--- src/rtl/state_monitor_pkg.sv ---
// Shared definitions for the multi-channel state monitor: FSM encoding,
// default timer step and event-counter limits.
package state_monitor_pkg;

  typedef enum logic {
    ST_IDLE      = 1'b0,
    ST_TRANSIENT = 1'b1
  } state_t;

  localparam int STEP_DEFAULT = 10000;

  localparam int          EVT_CNT_W   = 8;
  localparam logic [EVT_CNT_W-1:0] EVT_CNT_MAX = 8'hFF;

endpackage

--- src/rtl/state_monitor_channel.sv ---
// One debounced channel: holds a TRANSIENT window after an input change,
// then commits the settled value to stable_state.
//
//   state        | meaning
//   ST_IDLE      | input matches stable_state; timer preloaded with window length
//   ST_TRANSIENT | window running; commit in_q to stable_state when timer hits 0
module state_monitor_channel
  import state_monitor_pkg::*;
#(
  parameter int DELAY_W = 4,
  parameter int STEP    = STEP_DEFAULT,
  parameter int CNT_W   = 18
) (
  input  logic               clk,
  input  logic               reset,
  input  logic               in_q,
  input  logic               in_prev,
  input  logic [DELAY_W-1:0] delay_sel,
  input  logic               retrig,
  output logic               transient,
  output logic               stable_state,
  output logic               change_pulse
);

  state_t           state;
  logic [CNT_W-1:0] timer;
  logic [CNT_W-1:0] load_val;

  // Truncated modulo 2**CNT_W when the parameters are oversized.
  assign load_val = CNT_W'(int'(delay_sel) * STEP);

  always_ff @(posedge clk) begin
    if (reset) begin
      state        <= ST_IDLE;
      timer        <= '0;
      transient    <= 1'b0;
      stable_state <= 1'b0;
      change_pulse <= 1'b0;
    end else begin
      change_pulse <= 1'b0;
      case (state)
        ST_IDLE: begin
          timer <= load_val;
          if (in_q != stable_state) begin
            state     <= ST_TRANSIENT;
            transient <= 1'b1;
          end
        end
        ST_TRANSIENT: begin
          if (retrig && (in_q != in_prev)) begin
            timer <= load_val;
          end else if (timer == '0) begin
            state        <= ST_IDLE;
            transient    <= 1'b0;
            stable_state <= in_q;
            change_pulse <= (in_q != stable_state);
          end else begin
            timer <= timer - 1'b1;
          end
        end
        default: begin
          state     <= ST_IDLE;
          transient <= 1'b0;
        end
      endcase
    end
  end

endmodule

--- src/rtl/state_monitor_mc.sv ---
// Multi-channel state monitor top: input sampling, per-channel debounce and,
// with STATE_MONITOR_EVT_CNT_EN defined, a saturating committed-event counter.
module state_monitor_mc
  import state_monitor_pkg::*;
#(
  parameter int CHANNELS = 8,
  parameter int DELAY_W  = 4,
  parameter int STEP     = STEP_DEFAULT,
  parameter int CNT_W    = 18
) (
  input  logic                clk,
  input  logic                reset,
  input  logic [CHANNELS-1:0] in_state,
  input  logic [DELAY_W-1:0]  delay_sel,
  input  logic                retrig,
  input  logic                clear_count,
  output logic [CHANNELS-1:0] transient,
  output logic [CHANNELS-1:0] stable_state,
  output logic [CHANNELS-1:0] change_pulse
`ifdef STATE_MONITOR_EVT_CNT_EN
  ,
  output logic [EVT_CNT_W-1:0] event_count
`endif
);

  logic [CHANNELS-1:0] in_q;
  logic [CHANNELS-1:0] in_prev;

  always_ff @(posedge clk) begin
    if (reset) begin
      in_q    <= '0;
      in_prev <= '0;
    end else begin
      in_q    <= in_state;
      in_prev <= in_q;
    end
  end

  for (genvar i = 0; i < CHANNELS; i++) begin : g_ch
    state_monitor_channel #(
      .DELAY_W (DELAY_W),
      .STEP    (STEP),
      .CNT_W   (CNT_W)
    ) u_ch (
      .clk          (clk),
      .reset        (reset),
      .in_q         (in_q[i]),
      .in_prev      (in_prev[i]),
      .delay_sel    (delay_sel),
      .retrig       (retrig),
      .transient    (transient[i]),
      .stable_state (stable_state[i]),
      .change_pulse (change_pulse[i])
    );
  end

`ifdef STATE_MONITOR_EVT_CNT_EN
  localparam int SUM_W = EVT_CNT_W + $clog2(CHANNELS + 1);

  logic [SUM_W-1:0] pop;
  logic [SUM_W-1:0] sum;

  always_comb begin
    pop = '0;
    for (int i = 0; i < CHANNELS; i++) begin
      pop = pop + SUM_W'(change_pulse[i]);
    end
    sum = SUM_W'(event_count) + pop;
  end

  always_ff @(posedge clk) begin
    if (reset || clear_count) begin
      event_count <= '0;
    end else if (sum > SUM_W'(EVT_CNT_MAX)) begin
      event_count <= EVT_CNT_MAX;
    end else begin
      event_count <= sum[EVT_CNT_W-1:0];
    end
  end
`else
  logic unused_clear_count;
  assign unused_clear_count = clear_count;
`endif

endmodule

--- config.mk ---
export PLATFORM = asap7
export DESIGN_NAME = state_monitor_mc
export DESIGN_NICKNAME = d
export VERILOG_FILES = /design/src/rtl/state_monitor_pkg.sv /design/src/rtl/state_monitor_channel.sv /design/src/rtl/state_monitor_mc.sv
export SDC_FILE = /design/constraint.sdc
export NUM_CORES = 1
export LEC_CHECK = 0
export ABC_AREA = 1
export BUFFER_PORTS_ARGS = -buffer_cell BUFx4_ASAP7_75t_R
export CAP_MARGIN = 40
export CORE_MARGIN = 2
export CORE_UTILIZATION = 52
export CORNER = TC
export DETAILED_ROUTE_END_ITERATION = 16
export PLACE_DENSITY = 0.76
export SLEW_MARGIN = 20
export SYNTH_ARGS = -nofsm -noshare
export SYNTH_HDL_FRONTEND = slang
export SYNTH_HIERARCHICAL = 1
export SYNTH_MINIMUM_KEEP_SIZE = 0
export SYNTH_SLANG_ARGS = --single-unit
--- constraint.sdc ---
# times in ps, capacitances in fF
create_clock -name clk -period 235 [get_ports clk]
set_input_delay 47 -clock clk [delete_from_list [all_inputs] [get_ports clk]]
set_output_delay 47 -clock clk [all_outputs]
set_load 5 [all_outputs]
After elaboration in Yosys (flattened, before gate mapping):

Index checks and enable logic that the tools add are counted.

* flip-flop bits (word level): 192
* input bits: 16
* output and inout port bits: 24

* add/subtract/negate cells: 8
* $mul: 1
* eq/ne operators: 48
* multiplexer cells: 88
* bitwise logic cells: 24
* reduce and logical (&&, ||, !) cells: 40

Operators with widths (number)
* 18-bit two-way mux: 16
* 18-bit one-hot mux with 2 select lines: 8
* 18-bit zero test: 8
* 18-bit by 1-bit subtractor with 18-bit output (second input constant): 8
* 1-bit two-way mux: 48
* 3-bit AND reduction: 16
* 2-bit != test (second input constant): 16
* 1-bit one-hot mux with 2 select lines: 16
* 4-bit OR reduction: 8
* 3-bit != test (second input constant): 8
* 1-bit NOT: 24
* 1-bit != test: 16
* 2-bit by 1-bit != test with 1-bit output (second input constant): 8
* 4-bit by 10-bit multiplier with 14-bit output (second input constant): 1
* 1-bit logical AND: 8

Longest topological paths before layout:

Gate-level depths: netlist (run 1).

* depth in word-level cells: 4
* mapped depth: 9
* gate-level depth less buffers: 9

Cells and area by module:

The synthesis (run 1) kept the hierarchy.

By module, submodules not included
* state_monitor_channel at g_ch[0].u_ch ...: instances 7, cells each 190, area an instance 23.357 um^2, seq. area each 6.415 um^2
* state_monitor_channel at g_ch[7].u_ch: instances 1, cells each 202, area an instance 24.057 um^2, seq. area each 6.415 um^2
* state_monitor_mc: instances 1, cells each 58, area an instance 8.106 um^2, seq. area each 4.666 um^2

Worst setup path after synthesis (run 1):

No wires, ideal clock.

* path kind: reg2reg
* start: register in_q[7]
* end: register g_ch[7].u_ch.timer[6]
* library setup time: 20.3 ps
* data arrival time: 248.5 ps
* slack: -33.9 ps
* stages on the path, launching flop included: 9
* clock period less this slack: 268.9 ps
* cell sequence: DFFHQNx1 > INVx1 > XOR2x2 > AO21x1 > BUFx4f > INVx2 > BUFx6f > AO21x1 > AND3x1

* longest elaborated chain between the ends: 4
* elaborated cells between the ends (all ways): 5

Ends and longest elaborated chain
* start, declared: RTL line state_monitor_mc.sv:26 `logic [CHANNELS-1:0] in_q;`
* start signal, assigned: RTL line state_monitor_mc.sv:34 `in_q <= in_state;`
* 1-bit != test *: RTL line state_monitor_channel.sv:50 `if (retrig && (in_q != in_prev)) begin`
* 1-bit logical AND *: RTL line state_monitor_channel.sv:50
* 18-bit two-way mux: RTL line state_monitor_channel.sv:50
* 18-bit one-hot mux with 2 select lines: RTL line state_monitor_channel.sv:41 `case (state)`
* end signal, assigned: RTL line state_monitor_channel.sv:43 `timer <= load_val;`
* end signal, assigned: RTL line state_monitor_channel.sv:51 `timer <= load_val;`
* end signal, assigned: RTL line state_monitor_channel.sv:58 `timer <= timer - 1'b1;`
* end, declared: RTL line state_monitor_channel.sv:26 `logic [CNT_W-1:0] timer;`

Mark *: on every way between the ends. The rest lies on a longest branch, timed or not.
A chain may end at the register's enable or synchronous reset.

Worst setup path after layout (run 1):

* start: register g_ch[1].u_ch.timer[7]
* end: register g_ch[1].u_ch.timer[1]

* longest elaborated chain between the ends: 2

Ends and longest elaborated chain
* start, declared: RTL line state_monitor_channel.sv:26
* start signal, assigned: RTL line state_monitor_channel.sv:43
* start signal, assigned: RTL line state_monitor_channel.sv:51
* start signal, assigned: RTL line state_monitor_channel.sv:58
* 18-bit zero test: RTL line state_monitor_channel.sv:52 `end else if (timer == '0) begin`
* 3-bit != test (no source line)

Every way passes these cells.

==> results of run 1 <==
==> synth_stat cells (16+ instances only) <==
cell type             instances
NOR3x1_ASAP7_75t_R           25
NOR2x1_ASAP7_75t_R          223
XOR2x2_ASAP7_75t_R           63
AO21x1_ASAP7_75t_R           86
AOI21x1_ASAP7_75t_R          75
AND3x1_ASAP7_75t_R           43
OR3x1_ASAP7_75t_R            22
AND4x1_ASAP7_75t_R           17
NAND3x1_ASAP7_75t_R          32
BUFx2_ASAP7_75t_R            18
NAND2x2_ASAP7_75t_R          28
AND3x2_ASAP7_75t_R           42
OAI21x1_ASAP7_75t_R          96
AND2x2_ASAP7_75t_R           78
OA21x2_ASAP7_75t_R           42
NAND2x1_ASAP7_75t_R         154
NOR2x2_ASAP7_75t_R           18
XNOR2x2_ASAP7_75t_R          31
DFFHQNx1_ASAP7_75t_R        192
AOI211x1_ASAP7_75t_R         23
INVx1_ASAP7_75t_R           192
BUFx6f_ASAP7_75t_R           16
==> power by group through the flow <==
stage	clock, mW	combinational (mW)	sequential (mW)
6_report	0.834	1.34	1.13
4_1_cts	0.838	1.25	1.13
5_1_grt	0.867	1.40	1.13
3_3_place_gp	0	1.13	1.16
2_1_floorplan	0	0.824	1.17
3_5_place_dp	0	1.14	1.16
==> repair_timing <==
item | in CTS | in global routing
hold buffers | 12 | 2
gates resized for setup | 137 | 106
pin swaps | 121 | 129
setup buffers | 71 | 63
cloned | 10 | 3
endpoints found under the hold margin | 8 | 2
endpoints found under the setup margin | 175 | 194
==> routing by layer <==
metal,GRT usage,vias up
M7,0,-
M6,0,0
M5,0.0133,0
M4,0.0148,46
M3,0.201,607
M2,0.189,8220
M1,-,6166
==> flip-flops by register name, indices dropped and copies added (netlist names) <==
name,flops
g_ch.u_ch/change_pulse,8
g_ch.u_ch/stable_state,8
g_ch.u_ch/state,8
g_ch.u_ch/timer,144
g_ch.u_ch/transient,8
in_prev,8
in_q,8
==> cells in the final DEF (no fill, tap or decap), drive strengths merged, types with 31 or more instances in the layout <==
cell type and count:
BUF 579, NOR2 243, INV 208, DFFHQN 192, NAND2 187, OAI21 96, AO21 86, AND3 85
AND2 79, AOI21 75, XOR2 63, OA21 42, NOR3 33, NAND3 32, XNOR2 31
==> final timing paths <==
kind | from | to | slack (ps)
worst max-delay path | g_ch[1].u_ch/timer[7]$_SDFFE_PP0P_ | g_ch[1].u_ch/timer[1]$_SDFFE_PP0P_ | -22
worst min-delay path | reset | in_q[2]$_SDFF_PP0_ | 4
worst min register to register | in_q[4]$_SDFF_PP0_ | in_prev[4]$_SDFF_PP0_ | 62
worst max register to register | g_ch[1].u_ch/timer[7]$_SDFFE_PP0P_ | g_ch[1].u_ch/timer[1]$_SDFFE_PP0P_ | -22
==> worst max-delay path, cell delays in order (launching register included) <==
cell and delay, ps:
DFFHQNx1_ASAP7_75t_R 59, NAND2x1_ASAP7_75t_R 26, NOR2x1_ASAP7_75t_R 23, NAND2x2_ASAP7_75t_R 24
NOR3x2_ASAP7_75t_R 24, NAND2x2_ASAP7_75t_R 31, BUFx3_ASAP7_75t_R 26, AND3x2_ASAP7_75t_R 26
==> area by class of cell <==
cell class | count | area share
Clock buffer | 26 | 0.0198
Multi-Input combinational cell | 1150 | 0.505
Sequential cell | 192 | 0.210
Clock inverter | 4 | 0.00142
Timing Repair Buffer | 553 | 0.211
Inverter | 204 | 0.0374
Tap cell | 142 | 0.0156
==> kinds of logic after synthesis <==
kind of cell	count (synthesis)
flops	192
simple gates	705
xor+xnor	94
buf+inv	255
compound gates	344
==> summary by stage, run 1 <==
Route
The M2 wire length is 1540 um. In the routed design, unresolved DRC markers number 0. After detailed routing, the number of vias per cell comes to between 6 and 7.

The routed wirelength normalized by instance count is ~1.9 um. The detailed-routed wire length on M4 is about 300 um. The final route contains ~15,000 vias. Detailed routing placed a total of ~2300 um of wire on M3. The pre-antenna-repair detailed-routing pass consisted of 6 iterations.

The total length of routed wires is around 4200 um. After the first detailed-routing iteration, the DRC count stood at about 190. The highest metal layer carrying signal wires in the routed design is M5. In this run the remaining antenna-violating nets after routing total 0.

Pwr
IR analysis of the VDD net gives a maximum drop of between 6 and 7 mV. Internal power comes to around 2.2 mW. The share of total power dissipated in sequential elements is 0.341. The post-route total power is about 3.3 mW. Of the total power, the clock network draws 0.252. Power spread over the standard cell area amounts to around 12,000 nW/um2. For this design the static power due to leakage is ~260 nW. The net switching power figure is 1.10 mW.

The combinational fraction of design power is 0.406. The switching power as a share of total power is 0.332.

Synthesis
Counting flops with an async set or reset pin after synthesis yields a share of 0. Of the total synthesized cell area, the portion taken by AND, OR, NAND and NOR gates is 0.364. The share of the synthesized area in the top cell type is 0.286. The gate count after technology mapping is between 1,500 and 2,000.

Sorting the synthesized cells by area gives the leading types as DFFHQNx1_ASAP7_75t_R (29%), NOR2x1_ASAP7_75t_R (10%), NAND2x1_ASAP7_75t_R (6.9%). For this run, the number of Yosys warnings is 40. The library cell occupying the most area in the post-synthesis netlist is DFFHQNx1_ASAP7_75t_R. The distinct cell type count of the synthesized netlist is 32.

The register bit total from synthesis is between 150 and 200. The part of the Yosys area used for sequential elements is 0.286. Of the total synthesized cell area, the portion taken by XOR and XNOR cells is 0.0770. The mean instance size in the synthesized netlist is between 0.1 and 0.15 um2. The complex-gate fraction of the synthesized area is 0.199.

The post-synth net total is 1,606. The mapped netlist covers approximately 200 um2. The top flip-flop cell by instance count after synthesis is DFFHQNx1_ASAP7_75t_R. The dominant combinational cell family by area after synthesis is simple AND/OR/NAND/NOR gates.

Of the total synthesized cell area, the portion taken by full adders, half adders and majority gates is 0.

STA
Setup repair after global routing could not meet its margin everywhere. The final worst-path cycle share is 1.09. For the finished layout, the period the worst path requires is ~260 ps. The total count of max-transition violations in the final report is 0. The upper clock frequency limit is about 4 GHz.

After layout, the worst setup slack is -21.7 ps. The final hold slack is 3.57 ps. For the pin with the worst max-slew slack, the measured transition is approximately 100 ps. The final count of hold timing violations is 0.

The worst-case headroom to the max-slew limit is 0.696. Setup total negative slack on the finished layout was measured at -925 ps. The final worst clock skew is ~6.6 ps. The total setup violations reported at the end of the flow is 127.

Setup path
The arrival time of the worst setup path is roughly 330 ps. Along the worst path, the maximum fanout reaches 5. The endpoint type of the worst setup path is a flop. The data required time at the worst endpoint is roughly 310 ps.

By startpoint and endpoint, the worst setup path is classified as reg2reg. The kind of start point of the critical path is a flop. The number of cell instances on the worst register-to-register path is 7.

Place
During placement, the flow inserted port buffers numbering 38. OpenSTA, run right after detailed placement, puts the worst setup slack at -24.0 ps. After detailed placement, the total cell area comes to 235 um2. The congestion estimate from routability-driven global placement came to about 0.57. The HPWL after detailed placement is about 3000 um.

The number of placed cells counting well taps is approximately 2,100.

Floorplan
The initial core utilization is 0.528. 40 I/O pins were placed. The number of cell rows is roughly 70. The die width is ~23 um. The core box area is between 300 and 400 um2.

The overall die area is roughly 550 um2. The floorplan die height is ~23 um.

Cells and area
The final core utilization is 0.718. The layout has approximately 1,500 filler cells. The fraction of final layout cells sized beyond drive strength 1 is 0.500. The area growth from synthesis to layout is 36.0%. After the flow finishes, the layout carries non-filler instances totaling 2,271.

Summing all multi-input logic gate instances after layout gives 134 um2. The final net count is between 2,000 and 2,500. The register cell area after layout is roughly 56 um2.

0 antenna diodes ended up in the layout. The final design area excluding fillers is 266 um2.

Clock tree
The clock tree from TritonCTS is built. The buffer cell driving the clock tree root is BUFx4_ASAP7_75t_R. In this run, CTS created clock tree buffers numbering 17.

The insertion delay to the later sink of the worst-skew pair is approximately 90 ps. The H-tree generated during clock tree synthesis spans 4 levels. Clock tree synthesis found a total of between 150 and 200 sinks. The clock transition at the register clock pins on the worst setup and hold paths after CTS is 21 ps.

The clock tree buffer depth is 2.

Global route
The pin count of the biggest net entering global routing is 26. The via count of the first global-routing pass was 14,197. For this run, the total global-route usage over all layers was measured as 0.0875. The total global routing overflow is 0. The first global-routing pass estimated 6550 um of wire.

Run
The count of max-cap constraint violations is 0.

Run status
The checks that failed: setup timing. The run finished, with violations left.

Worst hold path
The classification of the worst-slack hold path is in2reg. The worst hold path depth is 2.
(Power assumes the default switching activity.)
==> run 2, diff against run 1 <==
--- a/config.mk
+++ b/config.mk
@@ -19,3 +19,4 @@
 export SYNTH_HIERARCHICAL = 1
 export SYNTH_MINIMUM_KEEP_SIZE = 0
 export SYNTH_SLANG_ARGS = --single-unit
+export TNS_END_PERCENT = 5
==> run 2 against run 1 <==
Compared with the run above: the run still ends with setup timing unresolved; largest power group unchanged; first-iteration DRC count decreased by 4.8%; sequential share of layout area increased by 1.6 points; count of clock-buffer cells in the layout unchanged.
==> summary by stage, run 2 (synthesis results as in run 1) <==
Run status
The flow ran to the end, but the final reports show violations. The checks that failed: setup timing.

Route
The M2 wire length is approximately 1500 um. The routed wirelength normalized by instance count is approximately 1.8 um. The length of the first detailed-routing pass in iterations is 4. The routed layout has approximately 14,000 vias. The number of routed nets with antenna violations is 0. The M3 wire length is approximately 2000 um. For this block, the routed nets add up to ~3800 um of wire. After detailed routing, the number of remaining DRC violations is 0.

The average vias per placed instance is about 6.6. The DRC marker count from the first detailed-route iteration is 177. The detailed-routed wire length on M4 is ~270 um.

Setup path
The worst setup path is captured at a flop. STA classifies the critical path startpoint as a flop. The arrival time of the worst setup path is between 300 and 400 ps.

The cell occurring most often along the worst timing path is NAND2x2_ASAP7_75t_R. The biggest fanout along the worst timing path is 7. The delay of the slowest cell on the worst path is 57 ps. The critical path class is reg2reg. The cell type of the slowest stage on the worst timing path is DFFHQNx1_ASAP7_75t_R. The data required time at the worst endpoint is 307 ps. Walking the worst path, the cells encountered are NAND2x1, NOR2x2, NAND2x2, NOR3x2, NAND2x2, BUFx6f, AND3x2.

Cells and area
Ranked by flip-flop count, first place goes to g_ch.u_ch/timer. The area growth from synthesis to layout is 26.5%. The most common cell after layout, fill and taps aside is BUFx3_ASAP7_75t_R. In the final layout, the share of cells above drive strength 1 is 0.431. The final layout contains 1,983 nets. The number of antenna repair diodes is 0. The fill cell instance count of the final layout is between 1,500 and 2,000.

The final core utilization is 0.668. The number of flip-flops under the largest register name is roughly 140. The library cells used most frequently in the layout, excluding fill and tap cells, are BUFx3_ASAP7_75t_R (290), NOR2x1_ASAP7_75t_R (207), DFFHQNx1_ASAP7_75t_R (189).

STA
The final count of hold timing violations is 0. The final critical path time including I/O delays and setup is 251 ps. Setup violations remaining at the end of the flow were counted as between 100 and 150. Between clock sinks in the finished design, the worst skew comes to around 6.3 ps.

The smallest setup slack after layout is -16.0 ps. The measured slew at the worst slew-check pin is approximately 84 ps. Setup repair after global routing could not meet its margin everywhere. The final worst-path cycle share is 1.07. The total count of max-transition violations in the final report was 0. Measured against its own limit, the worst slew margin works out to 0.736. The upper clock frequency limit is 3.98 GHz.

Final hold analysis gives a worst-case slack of 4.22 ps.

Place
Timing analysis after detailed placement gives a worst setup slack of -23.5 ps. Input and output buffers added on the ports amount to 38. The final weighted congestion in routability-driven placement is slightly below 0.6. The post-DP HPWL is 2900 um.

Clock tree
The clock tree buffer depth is 2. The clock tree from TritonCTS is built. The clock net in this run drives a total of between 150 and 200 sinks.

After clock tree synthesis, the clock-pin slew on the worst setup and hold paths is between 15 and 20 ps. For the worst-skew pair, the clock arrives at the later sink with an insertion delay of roughly 90 ps. CTS placed an instance of BUFx4_ASAP7_75t_R at the clock tree root. The number of clock buffers inserted by TritonCTS is 17. The level count of the clock H-tree is 4.

Worst hold path
The classification of the worst-slack hold path is in2reg.

Floorplan
The die is approximately 23 um tall. The core box area is 371 um2. The count of pins on the block boundary is 40. The die width is ~23 um. After floorplanning, the core was divided into 71 placement rows. The initial core utilization is 0.528. The die covers roughly 550 um2.

Global route
Entering global routing, the biggest net connects 28 pins. Across every metal layer, demand over resource in global routing totals 0.0826. The via count of the first global-routing pass is 13,514. The total global routing overflow is 0. The first global-routing pass estimated approximately 6200 um of wire.

Pwr
The design draws approximately 3.3 mW. The internal power is approximately 2.2 mW. The share of total power dissipated in the clock network is 0.291. The part of the power in registers is 0.347. The leakage power figure is ~230 nW. The share of total power dissipated in combinational logic is 0.362. VDD sags by at most ~8 mV. The net switching power figure is roughly 1.0 mW.

Dividing total power by cell area gives a power density of ~13,000 nW/um2. Of the total power, the share spent switching nets is 0.320.

Run
Max-cap violations in this run came to 0.
[run 2: changes by cell type in the layout (fill, tap and decap cells not counted), sizes merged]
cell / delta
BUF: -144
NAND2: -5
NOR2: -2
INV: +1
[run 2: power by group through the flow]
stage               Combinational [mW]  Clock (mW)  Sequential (mW)
floorplan                        0.798           0             1.17
global placement                  1.09           0             1.15
detailed placement                1.10           0             1.16
CTS                               1.13       0.954             1.13
global route                      1.23       0.985             1.13
finish                            1.18       0.946             1.13
[run 2: timing repair]
action,in CTS,in global routing
endpoints found under the hold margin,10,0
pin swaps,48,57
setup endpoints to repair,173,188
resized for setup,68,70
setup buffers,7,14
hold buffers,16,0
[run 2: per-stage QoR]
stage               TNS (ps)  cell area (um2)  std cells
floorplan              -2219              196       1590
global placement       -1241              231       2053
detailed placement     -1535              231       2053
CTS                     -660              242       2107
global route           -1839              247       2121
finish                  -588              247       2121
[run 2: routing by layer]
layer | track usage | part of all wire | vias up
M5 | 0.0140 | 0.014 | 0
M3 | 0.180 | 0.52 | 505
M6 | 0 | 0 | 0
M4 | 0.0159 | 0.072 | 53
M2 | 0.187 | 0.39 | 7671
M1 | - | - | 5868
M7 | 0 | 0 | -
[run 2: path summary, 6_finish.rpt]
| kind | startpoint | to | slack (ps) | cells past startpoint |
|---|---|---|---|---|
| worst max-delay path | g_ch[4].u_ch/timer[3]$_SDFFE_PP0P_ | g_ch[4].u_ch/timer[10]$_SDFFE_PP0P_ | -16 | 7 |
| worst min-delay path | in_state[4] | in_q[4]$_SDFF_PP0_ | 4 | 4 |
| worst max register to register | g_ch[4].u_ch/timer[3]$_SDFFE_PP0P_ | g_ch[4].u_ch/timer[10]$_SDFFE_PP0P_ | -16 | 7 |
| worst min register to register | g_ch[7].u_ch/transient$_SDFFE_PP0P_ | g_ch[7].u_ch/transient$_SDFFE_PP0P_ | 53 | 1 |
[run 2: cell type report]
| class | instances | area, um2 | area share |
|---|---|---|---|
| clock buffers | 26 | 6.20 | 0.0250 |
| clock inverters | 5 | 0.496 | 0.00200 |
| inverters | 204 | 9.58 | 0.0387 |
| multi-input cells | 1143 | 130 | 0.526 |
| flip-flops and latches | 192 | 56.0 | 0.226 |
| well taps | 142 | 4.14 | 0.0167 |
| repair buffers | 409 | 40.9 | 0.165 |
[run 2: critical path: cells and delay by family (launching register included)]
family,cells,cell delay (ps)
buffers and inverters,1,26
AND/OR/NAND/NOR,6,149
flip-flops,1,57
==> run 3, diff against run 2 <==
--- a/config.mk
+++ b/config.mk
@@ -5,7 +5,6 @@
 export SDC_FILE = /design/constraint.sdc
 export NUM_CORES = 1
 export LEC_CHECK = 0
-export ABC_AREA = 1
 export BUFFER_PORTS_ARGS = -buffer_cell BUFx4_ASAP7_75t_R
 export CAP_MARGIN = 40
 export CORE_MARGIN = 2
==> run 3 against run 2 <==
Compared with the run above: the flow still finishes with violations (setup timing); clock power fell by 19%; critical path depth fell by 2; cell area fell by 9.9%; non-clock buffer count rose by 47; via count fell by 1.3%; total power fell by 10%; flip-flop and latch count did not move; synthesized area fell by 12%; synthesized cell count fell by 15%; utilization rose by 2.2 points; critical path type unchanged.
==> summary by stage, run 3 <==
Global route
The via count of the first global-routing pass came to roughly 13,000. In this run the most used layer during global routing was M2. In the global route stage, overall resource usage came out at 0.0865. The total global routing overflow is 0. The fraction of M3 tracks used by global routing is 0.189. Entering global routing, the biggest net connects 20 pins. The M2 track demand over resource in global routing is 0.194.

The global routing usage on M4 is 0.0150. The first global-routing pass estimated 5870 um of wire.

Clock tree
The clock tree buffer depth is 2. The clock tree from TritonCTS is built. The insertion delay to the later sink of the worst-skew pair is ~90 ps. The buffer cell driving the clock tree root is BUFx4_ASAP7_75t_R. The number of sinks handled by clock tree synthesis is 192.

The level count of the clock H-tree is 4. Buffers inserted during clock tree synthesis total 17. The clock transition at the register clock pins on the worst setup and hold paths after CTS is 20 ps.

STA
For the finished layout, the period the worst path requires is between 200 and 300 ps. The upper clock frequency limit is ~3.8 GHz. The worst-case headroom to the max-slew limit is 0.792. Setup repair after global routing could not meet its margin everywhere. The smallest setup slack after layout is -27.8 ps. The final worst clock skew is 6.94 ps. The final count of hold timing violations is 0. The final hold slack is roughly 17 ps. The total setup violations reported at the end of the flow is ~130.

At the pin with the least slew margin, the transition time is around 66 ps. The total count of max-transition violations in the final report was 0. The final worst-path cycle share is 1.12.

Run status
The final reports fail on setup timing. The run finished, with violations left.

Worst hold path
The tightest min-delay check is of the in2reg type. Counting instances, the worst hold path has a depth of 4.

Setup path
The biggest fanout along the worst timing path is 5. The worst setup path is captured at a flop. The worst register-to-register path has a depth of 5.

STA classifies the critical path startpoint as a flop. Data on the critical path is required at its endpoint by 316 ps. The arrival time of the worst setup path is 344 ps. The critical path class is reg2reg.

Floorplan
The count of pins on the block boundary is 40. The initialized floorplan defines between 60 and 70 standard-cell rows. The floorplan step defined a die boundary enclosing 495 um2. The core box area is about 320 um2. In this run the horizontal extent of the chip is approximately 22 um. The initial core utilization is 0.535.

The die is 22.2 um tall.

Pwr
The maximum VDD drop is between 6 and 7 mV. The leakage power figure is 222 nW. Power spread over the standard cell area amounts to roughly 13,000 nW/um2. Of the total power, combinational logic draws 0.359.

The clock power share is 0.261. Summed over all nets, the switching power comes to roughly 0.87 mW. The post-route total power is roughly 3 mW.

The switching power as a share of total power is 0.297. The share of total power dissipated in sequential elements is 0.380. The internal power is 2.05 mW.

Route
After detailed routing, the average wire length per cell comes to between 1.5 and 2 um. After detailed routing, the number of remaining DRC violations is 0. Summed over all layers, the routed wires come to 3600 um. After detailed routing, the number of vias per cell comes to approximately 7.3. After the first detailed-routing iteration, the DRC count stood at roughly 290. The length of the first detailed-routing pass in iterations is 4.

The detail route stage leaves a number of antenna-violating nets equal to 0. Detailed routing inserted a total of about 14,000 vias.

Run
The tool flagged a number of max-cap violations equal to 0.

Synthesis
For this run, the leading register cell type out of synthesis is DFFHQNx1_ASAP7_75t_R. The most numerous cell in the Yosys netlist is DFFHQNx1_ASAP7_75t_R. Synthesis produced a netlist with a net count of roughly 1,400. Sorting the synthesized cells by how often they occur yields DFFHQNx1_ASAP7_75t_R (192), INVx1_ASAP7_75t_R (133), AND2x2_ASAP7_75t_R (130).

The gate count after technology mapping is roughly 1,300. The distinct cell type count of the synthesized netlist is 39. The synthesized design contains between 150 and 200 register bits. Sorting the synthesized cells by area gives the leading types as DFFHQNx1_ASAP7_75t_R (32%), XNOR2x2_ASAP7_75t_R (7.1%), AND2x2_ASAP7_75t_R (6.6%).

The biggest area contributor in the post-synthesis netlist is DFFHQNx1_ASAP7_75t_R. The share of the synthesized area in the top cell type is 0.324. The Yosys step of the flow raised 40 warnings.

The part of the Yosys area used for sequential elements is 0.324. Counting flops with an async set or reset pin after synthesis yields a share of 0. The mean instance size in the synthesized netlist is between 0.1 and 0.15 um2. The cell area that synthesis handed to floorplanning was around 170 um2.

Cells and area
The final design area excluding fillers is between 200 and 250 um2. In the final layout, the share of cells above drive strength 1 is 0.560. The register cell area after layout is 56.0 um2.

The register containing the most flip-flops in the final layout is g_ch.u_ch/timer. The multi-input combinational cell area is around 110 um2. The fill cell instance count of the final layout is 1,610. The library cell used most frequently in the layout, excluding fill and tap cells, is BUFx3_ASAP7_75t_R. The register with the most flip-flops in the layout has approximately 140 of them. After the last flow step, the layout net total stands at around 1,800.

The top cell types in the final layout, fill and taps aside, are BUFx3_ASAP7_75t_R (350), DFFHQNx1_ASAP7_75t_R (192), AND2x2_ASAP7_75t_R (119). 0 antenna diodes ended up in the layout. The area growth from synthesis to layout is 28.9%.

Place
The post-DP HPWL is between 2000 and 3000 um. Port buffering added 38 buffers. Once placement finished, the instance area stood at about 210 um2. At the end of routability-driven placement, the weighted congestion stood at 0.534.
-- run 3: cells by family after synthesis --
kind of cell,Yosys count,share of synthesized area
adders and majority gates,8,0.00607
buffers and inverters,198,0.0673
xor gates and xnor gates,104,0.0964
AOI/OAI and AO/OA,358,0.232
and+or+nand+nor,489,0.275
DFF,192,0.324
-- run 3: cell type report --
cell class	count	share of cell area
well taps	132	0.0173
clock inverters	8	0.00464
multi-input cells	959	0.482
inverters	134	0.0278
clock buffers	24	0.0192
flip-flops and latches	192	0.251
repair buffers	456	0.198
-- run 3: per-stage QoR --
stage / utilization / setup slack, ps / instances / setup TNS [ps]
floorplan: - / -36.5 / 1349 / -2603
global placement: 0.652 / -27.9 / 1832 / -1863
detailed placement: 0.652 / -31.5 / 1832 / -2144
CTS: 0.685 / -25.1 / 1896 / -1578
global route: 0.690 / -32.6 / 1905 / -2481
finish: 0.690 / -27.8 / 1905 / -1623
-- run 3: worst paths after layout --
kind / end / slack [ps] / start
worst max-delay path: g_ch[4].u_ch/timer[16]$_SDFFE_PP0P_ / -28 / g_ch[4].u_ch/timer[9]$_SDFFE_PP0P_
worst min-delay path: in_q[5]$_SDFF_PP0_ / 17 / in_state[5]
worst max register to register: g_ch[4].u_ch/timer[16]$_SDFFE_PP0P_ / -28 / g_ch[4].u_ch/timer[9]$_SDFFE_PP0P_
worst min register to register: in_prev[6]$_SDFF_PP0_ / 51 / in_q[6]$_SDFF_PP0_
-- run 3: critical path, stage by stage, from the launching register on --
cell and delay [ps]:
DFFHQNx1_ASAP7_75t_R 62, AND4x2_ASAP7_75t_R 47, AND4x2_ASAP7_75t_R 40, AND4x2_ASAP7_75t_R 49, NOR2x2_ASAP7_75t_R 17, OA211x2_ASAP7_75t_R 39
-- run 3: power by group through the flow --
stage	Combinational, mW	Sequential (mW)	Clock, mW
after global placement	0.971	1.14	0
after global routing	1.09	1.11	0.795
after CTS	1.03	1.11	0.767
after floorplan	0.673	1.16	0
after detailed placement	0.983	1.14	0
final	1.05	1.11	0.763
-- run 3: what timing repair did --
action                                 4_1_cts  5_1_grt
gates cloned                                 1        0
setup buffers                               14        9
pin swaps                                   99       36
setup endpoints to repair                  169      177
resized for setup                           85       24
hold buffers                                17        0
endpoints found under the hold margin        9        0
-- run 3: routing by layer --
layer | up-vias | wire length, um
M6 | 0 | 0
M5 | 0 | 56
M2 | 7624 | 1390
M1 | 5631 | -
M4 | 54 | 250
M7 | - | 0
M3 | 607 | 1900
